File: src/rtl/rs232_line_pkg.sv
// rs232_line_pkg: shared types and constants for the RS-232 line assembler.
//   state_e     - FSM states (echo states only when RS232_LINE_ECHO_EN is defined)
//   ADDR_*      - UART register-slave addresses
//   *_LSB/*_BIT - field positions inside the UART readdata word
// Optional feature macro: RS232_LINE_ECHO_EN
package rs232_line_pkg;

`ifdef RS232_LINE_ECHO_EN
  typedef enum logic [2:0] {
    POLL_REQ, POLL_WAIT, LINE_READY, ECHO_REQ, ECHO_WAIT, ECHO_WR
  } state_e;
`else
  typedef enum logic [1:0] {
    POLL_REQ, POLL_WAIT, LINE_READY
  } state_e;
`endif

  localparam logic       ADDR_DATA  = 1'b0;
  localparam logic       ADDR_CTRL  = 1'b1;
  localparam int         AVAIL_LSB  = 16;
  localparam int         WSPACE_LSB = 16;
  localparam int         PERR_BIT   = 9;
  localparam logic [3:0] BE_BYTE0   = 4'b0001;
  localparam logic [3:0] BE_WORD    = 4'b1111;

  // Extract an 8-bit field starting at lsb.
  function automatic logic [7:0] field8(input logic [31:0] word, input int lsb);
    return word[lsb +: 8];
  endfunction

endpackage

File: src/rtl/rs232_line_buffer.sv
// rs232_line_buffer: DEPTH x 8 line storage, one write port, registered read.
//   clk, reset     - clock, async active-high reset (clears the read register only)
//   we_i/waddr_i/wdata_i - write port
//   raddr_i        - read index
//   rdata_o        - byte at raddr_i, one cycle later
module rs232_line_buffer #(
  parameter  int DEPTH = 64,
  localparam int AW    = $clog2(DEPTH)
) (
  input  logic          clk,
  input  logic          reset,
  input  logic          we_i,
  input  logic [AW-1:0] waddr_i,
  input  logic [7:0]    wdata_i,
  input  logic [AW-1:0] raddr_i,
  output logic [7:0]    rdata_o
);

  logic [7:0] mem_q [DEPTH];
  logic [7:0] rdata_q;

  always_ff @(posedge clk) begin
    if (we_i) mem_q[waddr_i] <= wdata_i;
  end

  always_ff @(posedge clk or posedge reset) begin
    if (reset) rdata_q <= '0;
    else       rdata_q <= mem_q[raddr_i];
  end

  assign rdata_o = rdata_q;

endmodule

File: src/rtl/rs232_line_assembler.sv
// rs232_line_assembler: polls a UART register slave over Avalon-MM, assembles
// received bytes into a line buffer and holds the line until acknowledged.
//   clk, reset                 - clock, async active-high reset
//   address..writedata,readdata - Avalon-MM master to the UART (0=data, 1=control)
//   line_valid/length/overflow - held-line status
//   line_rd_addr/line_rd_data  - buffer read port (1-cycle latency)
//   line_ack                   - releases the held line
// Optional feature macro: RS232_LINE_ECHO_EN (echo accepted bytes back to the UART)
module rs232_line_assembler
  import rs232_line_pkg::*;
#(
  parameter  int         MAX_LEN   = 64,
  parameter  logic [7:0] TERM_CHAR = 8'h0A,
  parameter  bit         DROP_CR   = 1'b1,
  localparam int         AW        = $clog2(MAX_LEN),
  localparam int         CW        = AW + 1
) (
  input  logic          clk,
  input  logic          reset,
  output logic          address,
  output logic          chipselect,
  output logic          read,
  output logic          write,
  output logic [3:0]    byteenable,
  output logic [31:0]   writedata,
  input  logic [31:0]   readdata,
  output logic          line_valid,
  output logic [CW-1:0] line_length,
  output logic          line_overflow,
  input  logic [AW-1:0] line_rd_addr,
  output logic [7:0]    line_rd_data,
  input  logic          line_ack
);

  localparam logic [CW-1:0] FULL = CW'(MAX_LEN);

  state_e        state_q;
  logic          cs_q, rd_q, addr_q, valid_q, ovf_q, err_q;
  logic [3:0]    be_q;
  logic [CW-1:0] cnt_q, len_q;

  // Decode of the data-register sample seen in POLL_WAIT
  logic       rx_avail, rx_perr, rx_cr, rx_term, rx_keep, buf_we;
  logic [7:0] rx_byte;

  assign rx_avail = field8(readdata, AVAIL_LSB) != 8'h00;
  assign rx_perr  = readdata[PERR_BIT];
  assign rx_byte  = readdata[7:0];
  assign rx_cr    = DROP_CR && (rx_byte == 8'h0D);
  assign rx_term  = rx_byte == TERM_CHAR;
  assign rx_keep  = rx_avail && !rx_perr && !rx_cr;
  assign buf_we   = (state_q == POLL_WAIT) && rx_keep && !rx_term && (cnt_q < FULL);

`ifdef RS232_LINE_ECHO_EN
  logic        wr_q;
  logic [31:0] wdata_q;
  logic [7:0]  echo_q;
`endif

  // Request strobes default low every cycle; a transition that enters a
  // request state raises them for exactly that state's single cycle.
  always_ff @(posedge clk or posedge reset) begin
    if (reset) begin
      state_q <= POLL_REQ;
      cs_q    <= 1'b0;
      rd_q    <= 1'b0;
      addr_q  <= ADDR_DATA;
      be_q    <= '0;
      valid_q <= 1'b0;
      len_q   <= '0;
      ovf_q   <= 1'b0;
      cnt_q   <= '0;
      err_q   <= 1'b0;
`ifdef RS232_LINE_ECHO_EN
      wr_q    <= 1'b0;
      wdata_q <= '0;
      echo_q  <= '0;
`endif
    end else begin
      cs_q   <= 1'b0;
      rd_q   <= 1'b0;
      addr_q <= ADDR_DATA;
      be_q   <= '0;
`ifdef RS232_LINE_ECHO_EN
      wr_q    <= 1'b0;
      wdata_q <= '0;
`endif
      case (state_q)
        POLL_REQ: begin
          // Strobes are low only on the first cycle after reset: issue now.
          if (cs_q) begin
            state_q <= POLL_WAIT;
          end else begin
            cs_q <= 1'b1; rd_q <= 1'b1; be_q <= BE_BYTE0;
          end
        end
        POLL_WAIT: begin
          state_q <= POLL_REQ;
          cs_q <= 1'b1; rd_q <= 1'b1; be_q <= BE_BYTE0;
          if (rx_avail && rx_perr) err_q <= 1'b1;
          if (rx_keep) begin
            if (rx_term) begin
              if (cnt_q != '0) begin
                len_q <= cnt_q;
`ifdef RS232_LINE_ECHO_EN
                echo_q  <= rx_byte;
                state_q <= ECHO_REQ;
                addr_q  <= ADDR_CTRL; be_q <= BE_WORD;
`else
                valid_q <= 1'b1;
                state_q <= LINE_READY;
                cs_q <= 1'b0; rd_q <= 1'b0; be_q <= '0;
`endif
              end
            end else if (cnt_q < FULL) begin
              cnt_q <= cnt_q + 1'b1;
`ifdef RS232_LINE_ECHO_EN
              echo_q  <= rx_byte;
              state_q <= ECHO_REQ;
              addr_q  <= ADDR_CTRL; be_q <= BE_WORD;
`endif
            end else begin
              ovf_q <= 1'b1;
            end
          end
        end
        LINE_READY: begin
          // No bus traffic: unread bytes stay in the UART FIFO.
          if (line_ack) begin
            valid_q <= 1'b0;
            ovf_q   <= 1'b0;
            cnt_q   <= '0;
            state_q <= POLL_REQ;
            cs_q <= 1'b1; rd_q <= 1'b1; be_q <= BE_BYTE0;
          end
        end
`ifdef RS232_LINE_ECHO_EN
        ECHO_REQ: state_q <= ECHO_WAIT;
        ECHO_WAIT: begin
          cs_q <= 1'b1;
          if (field8(readdata, WSPACE_LSB) == 8'h00) begin
            state_q <= ECHO_REQ;
            rd_q <= 1'b1; addr_q <= ADDR_CTRL; be_q <= BE_WORD;
          end else begin
            state_q <= ECHO_WR;
            wr_q <= 1'b1; be_q <= BE_BYTE0; wdata_q <= {24'h0, echo_q};
          end
        end
        ECHO_WR: begin
          if (echo_q == TERM_CHAR && len_q != '0 && cnt_q == len_q) begin
            valid_q <= 1'b1;
            state_q <= LINE_READY;
          end else begin
            state_q <= POLL_REQ;
            cs_q <= 1'b1; rd_q <= 1'b1; be_q <= BE_BYTE0;
          end
        end
`endif
        default: state_q <= POLL_REQ;
      endcase
    end
  end

  rs232_line_buffer #(.DEPTH(MAX_LEN)) u_buf (
    .clk     (clk),
    .reset   (reset),
    .we_i    (buf_we),
    .waddr_i (cnt_q[AW-1:0]),
    .wdata_i (rx_byte),
    .raddr_i (line_rd_addr),
    .rdata_o (line_rd_data)
  );

  assign address       = addr_q;
  assign chipselect    = cs_q;
  assign read          = rd_q;
  assign byteenable    = be_q;
  assign line_valid    = valid_q;
  assign line_length   = len_q;
  assign line_overflow = ovf_q;

`ifdef RS232_LINE_ECHO_EN
  assign write     = wr_q;
  assign writedata = wdata_q;
`else
  assign write     = 1'b0;
  assign writedata = '0;
`endif

  // Fields of readdata the design does not look at, plus the internal error flag
  logic unused_bits;
  assign unused_bits = ^{readdata[31:24], readdata[15:10], readdata[8], err_q};

endmodule

File: config.mk
export PLATFORM = asap7
export DESIGN_NAME = rs232_line_assembler
export DESIGN_NICKNAME = d
export VERILOG_FILES = /design/src/rtl/rs232_line_pkg.sv /design/src/rtl/rs232_line_buffer.sv /design/src/rtl/rs232_line_assembler.sv
export SDC_FILE = /design/constraint.sdc
export NUM_CORES = 1
export LEC_CHECK = 0
export BUFFER_PORTS_ARGS = -buffer_cell BUFx2_ASAP7_75t_R
export CAP_MARGIN = 20
export CORE_ASPECT_RATIO = 1.75
export CORE_MARGIN = 1
export CORE_UTILIZATION = 50
export CORNER = TC
export CTS_BUF_LIST = BUFx4_ASAP7_75t_R
export DETAILED_ROUTE_END_ITERATION = 12
export GPL_ROUTABILITY_DRIVEN = 0
export GPL_TIMING_DRIVEN = 1
export PLACE_DENSITY = 0.75
export SYNTH_ARGS = -nofsm -noshare
export SYNTH_HDL_FRONTEND = slang
export SYNTH_SLANG_ARGS = --single-unit
File: constraint.sdc
# times in ps, capacitances in fF
create_clock -name clk -period 595 [get_ports clk]
set_input_delay 119 -clock clk [delete_from_list [all_inputs] [get_ports clk]]
set_output_delay 119 -clock clk [all_outputs]
set_load 0.5 [all_outputs]
# [Word level (Yosys, flattened, before mapping)]
# Memory sizes are Yosys's and may differ from the RTL's. A register that Yosys moved wholly into a read port is not among the register bits.
# Cells that the tools add are included.
[word_totals] inputBits=41 n_memories=1 ff_bits=23 output_inout_bits=57 ramBits=512 elab_cells=73
[classes] add_sub_neg=1 reduce_logical=17 n_eq_ne=12 mux=34 order_cmp=1
[memory_table] name="u_buf.mem_q" words=64 width=8 rd=1 rd_clocked_by_memory_dff=1 wr=1 line_no="rs232_line_buffer.sv:19" text="logic [7:0] mem_q [DEPTH];"
[op_table] operator="$mux W7" n=4
[op_table] operator="$mux W1" n=19
[op_table] operator="$eq A8 B4 Y1 const B" n=2
[op_table] operator="$reduce_and A5 Y1" n=3
[op_table] operator="$pmux W7 S2" n=1
[op_table] operator="$ne A2 B2 Y1 const B" n=6
[op_table] operator="$mux W2" n=5
[op_table] operator="$reduce_bool A8 Y1" n=1
[op_table] operator="$add A7 B1 Y7 const B" n=1
[op_table] operator="$lt A7 B7 Y1 const B" n=1
[op_table] operator="$reduce_bool A7 Y1" n=1
[op_table] operator="$pmux W1 S3" n=2
[op_table] operator="$pmux W2 S3" n=1
[op_table] operator="$logic_and A1 B1 Y1" n=5
[op_table] operator="$ne A2 B1 Y1 const B" n=2
[op_table] operator="$pmux W1 S2" n=2
[op_table] operator="$reduce_and A4 Y1" n=1
[op_table] operator="$logic_not A1 Y1" n=3
[op_table] operator="$eq A2 B1 Y1 const B" n=1
[op_table] operator="$eq A2 B2 Y1 const B" n=1
[op_table] operator="$logic_not A2 Y1" n=1
[op_table] operator="$reduce_and A2 Y1" n=1
[op_table] operator="$reduce_bool A2 Y1" n=1

# [Depth between registers and ports, before layout]
[logic_depth] ltp_word=8 mapped_depth=10 ltp_nobuf=6

# [Hierarchy]
# A second synthesis with hierarchy kept.
[unflattened] cells_unflattened=2915 hier_area_um2=364.981
[by_module_without_submodules] mod="rs232_line_buffer" area_per_inst_um2=346.202 cells_per_inst=2752 n_inst=1 seq_area_each_um2=152.332
[by_module_without_submodules] mod="rs232_line_assembler" area_per_inst_um2=18.779 cells_per_inst=163 n_inst=1 seq_area_each_um2=7.203

# [Worst setup path after synthesis]
# Ideal clock, no wire load.
[synth_timing] path_kind="input-to-reg" start="input port readdata[5]" end="memory u_buf.mem_q[58][0]" setup_ps=19.3 arrival_ps=376.6 path_buffers=3 t_required_ps=575.7 slack_ps=199.1 stages=9 path_cell_list="OR4x1 -> NOR2x2 -> AO21x1 -> BUFx2 -> AOI21x1 -> BUFx3 -> BUFx6f -> NAND2x1 -> OA21x2"
[synth_via] elab_chain_len=8 word_cells_on_any_way=10 classes_between="eq/ne: 2; mux: 2; reduce/logical: 6"
[synth_rtl] element="start, declared" line_no="rs232_line_assembler.sv:26" text="input logic [31:0] readdata,"
[synth_rtl] element="$eq A8 B4 Y1" line_no="rs232_line_assembler.sv:49" text="assign rx_cr = DROP_CR && (rx_byte == 8'h0D);"
[synth_rtl] element="$logic_not A1 Y1" line_no="rs232_line_assembler.sv:51" text="assign rx_keep = rx_avail && !rx_perr && !rx_cr;"
[synth_rtl] element="$logic_and A1 B1 Y1" line_no="rs232_line_assembler.sv:51"
[synth_rtl] element="$logic_and A1 B1 Y1" line_no="rs232_line_assembler.sv:52" text="assign buf_we = (state_q == POLL_WAIT) && rx_keep && !rx_term && (cnt_q < FULL);"
[synth_rtl] element="$logic_and A1 B1 Y1 (*) (2 in a row)" line_no="rs232_line_assembler.sv:52"
[synth_rtl] element="$mux W1 (*)" line_no="rs232_line_buffer.sv:23" text="if (we_i) mem_q[waddr_i] <= wdata_i;"
[synth_rtl] element="$mux W1 (implied by the code) (*)" line_no="rs232_line_buffer.sv:23"
[synth_rtl] element="end, declared" line_no="rs232_line_buffer.sv:19"
# Mark *: on every way between the ends. The rest lies on a longest branch, timed or not.

# [Final worst setup path]
[layout_timing] start="register state_q[0]" end="memory u_buf.mem_q[27][6]"
[layout_via] elab_chain_len=6
[layout_rtl] element="start, declared" line_no="rs232_line_assembler.sv:37" text="state_e state_q;"
[layout_rtl] element="start signal, assigned" line_no="rs232_line_assembler.sv:64" text="state_q <= POLL_REQ;"
[layout_rtl] element="start signal, assigned" line_no="rs232_line_assembler.sv:92" text="state_q <= POLL_WAIT;"
[layout_rtl] element="start signal, assigned" line_no="rs232_line_assembler.sv:98" text="state_q <= POLL_REQ;"
[layout_rtl] element="$eq A2 B1 Y1" line_no="rs232_line_assembler.sv:52"
[layout_rtl] element="$logic_and A1 B1 Y1 (3 in a row)" line_no="rs232_line_assembler.sv:52"
[layout_rtl] element="$mux W1" line_no="rs232_line_buffer.sv:23"
[layout_rtl] element="$mux W1 (implied by the code)" line_no="rs232_line_buffer.sv:23"
# Every way passes these cells.

==> metrics <==
initial core utilization 0.505; worst hold-check path type input pin to flip-flop; yosys warns 1; crit path DAT 608 ps; largest net degree at the start of global routing 112; fill count 3804; max-slew violation count 0; outcome finished clean; post-route ant nets 0; P&R area growth vs syn 2.49%; GRT Total Usage 0.126; root buffer cell BUFx4; Die ar. 890 sq um; Worst setup SP type flip-flop; TritonCTS clock tree built; Synth Flop Type DFFHQNx1; skew final 8.76 ps; share of layout cells above drive strength 1 0.251; PostCTS Resize Cnt 0; post-synth cell types 31; Async SR Flop Fraction 0.0501; placed cell area 381 sq um; slowest CP cell DFFASRHQNx1; Syn Area/Cell 0.123 sq um; Core Footprint 764 sq um; Routed WL per cell 2.83 um; fmax 1.95 GHz; hpwl dp 6330 um; peak supply drop 0.00310 V; Worst-Skew Late Latency 111 ps; Setup Crit Path Kind flip-flop to flip-flop; vias in the first global route 25700; Via density 8.37; Final period util 0.861; Num CTS Buffers 84; Leak Pwr 356 nW; Clock Pin Slew Worst Setup and Hold Paths 19 ps; first-pass GRT wire length 14100 um; RSZ-0062 raised after global routing false; # clock sinks 539; PortBufs 45; Req. time, crit path 690 ps; DIE HEIGHT 38.7 um; DIE WIDTH 23.0 um; Worst-Margin Slew 291 ps; Critical Path End Type flip-flop; Max Cap Viol 0; DRT iter0 DRCs 1003; crit-path cells INVx1 > AND5x1 > AO221x1 > AOI21x1 > BUFx6f > NAND2x1 > OA21x2; TNS Setup 0 ps; Design Power 2.80 mW; Ports 98; post-synthesis sequential area ratio 0.414; drt drc 0; iteration count of the initial detailed-routing pass 4; FP Rows 135; postcts setup bufs 0; Seq cells post-synth 539; Max FO, Critical Path 86; Hold Violations, Final 0; min Tclk post-route 512 ps; cts hold-fix bufs 0; routed wire length 9570 um; Design Area, Final 395 sq um; max_slew headroom 0.0917; slowest stage delay, CP 98 ps; Congestion Overflow GR 0; final setup violation count 0; Net count, final 3094; Via Count 28300; Post-Syn Area 385 sq um; Longest Clk Path Bufs 3; CTS H-tree depth 3; ANT cells 0; Pwr Density 7100 nW/um^2; synthesized instance count 3134
==> power breakdown <==
group	leakage (nW)	switching, mW	internal (mW)
registers	118	0.0979	1.34
logic	223	0.352	0.244
clock network	16.0	0.386	0.384
==> worst paths after layout <==
| check | start | end | slack [ps] | cells after the start |
|---|---|---|---|---|
| max reg2reg | state_q[0] | u_buf.mem_q[27][6] | 83 | 7 |
| min reg2reg | u_buf.mem_q[53][0] | u_buf.mem_q[53][0] | 53 | 1 |
| max in group asynchronous | reset | u_buf.rdata_o[3] | 461 | 2 |
| min | line_ack | state_q[1] | 41 | 3 |
| min in group asynchronous | reset | cnt_q[2] | 84 | 2 |
| max | state_q[0] | u_buf.mem_q[27][6] | 83 | 7 |
==> flip-flops by register name (all words and copies together) (netlist names) <==
| signal | count |
|---|---|
| line_length | 7 |
| u_buf.rdata_o | 8 |
| state_q | 2 |
| byteenable | 1 |
| line_overflow | 1 |
| u_buf.mem_q | 512 |
| cnt_q | 7 |
| line_valid | 1 |
==> Yosys cell counts, types with 9 or more instances <==
cell / count / area (sq um)
AO21x1: 366 / 32.0
OR4x1: 23 / 2.35
OA211x2: 243 / 28.3
NAND2x2: 10 / 1.46
OA21x2: 241 / 24.6
AND3x1: 186 / 16.3
NAND2x1: 339 / 29.7
DFFHQNx1: 512 / 149
AOI21x1: 107 / 12.5
BUFx3: 9 / 0.787
OR3x1: 74 / 6.47
BUFx2: 316 / 23.0
NOR2x1: 37 / 3.24
OR5x1: 47 / 5.48
AND4x1: 134 / 13.7
INVx1: 397 / 17.4
AND2x2: 13 / 1.14
DFFASRHQNx1: 27 / 10.2
==> cells by family after synthesis <==
group                  share of synthesized area
AOI/OAI and AO/OA                          0.268
buffers and inverters                      0.108
other                                   0.000227
DFF                                        0.414
and+or+nand+nor                            0.209
==> layout by cell type, fill, tap and decap left out <==
cell         netlist  routed
DFFHQNx1         512     512
INVx1            397     396
AO21x1           366     365
NAND2x1          339     339
OA211x2          243     243
OA21x2           241     241
AND3x1           186     186
AND4x1           134     134
BUFx4              0     127
AOI21x1          107     107
OR3x1             74      74
OR5x1             47      47
BUFx2            316      44
NOR2x1            37      37
TIELOx1            1      37
BUFx3              9      35
DFFASRHQNx1       27      27
TIEHIx1            1      27
OR4x1             23      23
INVx2              2      19
BUFx6f             2      17
AND2x2            13      13
NAND2x2           10      10
OAI21x1            8       8
AO211x2            8       8
AO33x2             8       8
OR2x2              7       7
AO221x1            6       6
AO32x1             4       4
AO31x2             3       3
AND5x1             2       2
NOR2x2             1       1
AO21x2             0       1
INVx3              0       1
BUFx8              0       1
BUFx10             0       1
==> through the flow <==
stage / cells / hold WS, ps / utilization / setup slack [ps]
global placement: 3237 / 53.0 / 0.499 / 78.1
finish: 3381 / 41.4 / 0.517 / 82.5
detailed placement: 3237 / 53.5 / 0.499 / 73.4
CTS: 3381 / 33.2 / 0.517 / 119
global route: 3381 / 30.4 / 0.517 / 87.6
floorplan: 3196 / 51.6 / - / 199
==> cell type report <==
type                       instances  area (sq um)  area share
multi-input combinational       1867           184       0.466
tie                               64          2.80     0.00709
clock inverter                    17         0.991     0.00251
inverter                         399          17.5      0.0443
sequential                       539           160       0.404
timing repair buffer              98          9.13      0.0231
clock buffer                     127          13.0      0.0328
tap                              270          7.87      0.0199
==> critical path: cells and delay by family (launching register included) <==
| family | cells | cell delay, ps |
|---|---|---|
| AOI/OAI and AO/OA | 3 | 129 |
| buffers and inverters | 2 | 90 |
| DFF | 1 | 98 |
| and+or+nand+nor | 2 | 138 |
==> routing by layer <==
layer | vias up | wire (um) | share of wire | global-route usage
M5 | 0 | 409 | 0.043 | 0.0385
M4 | 287 | 979 | 0.10 | 0.0246
M3 | 2047 | 5250 | 0.55 | 0.295
M7 | - | 0 | 0 | 0
M6 | 0 | 0 | 0 | 0
M2 | 15500 | 2940 | 0.31 | 0.248
M1 | 10500 | - | - | -
No activity file was read; power rests on OpenSTA's default activity.
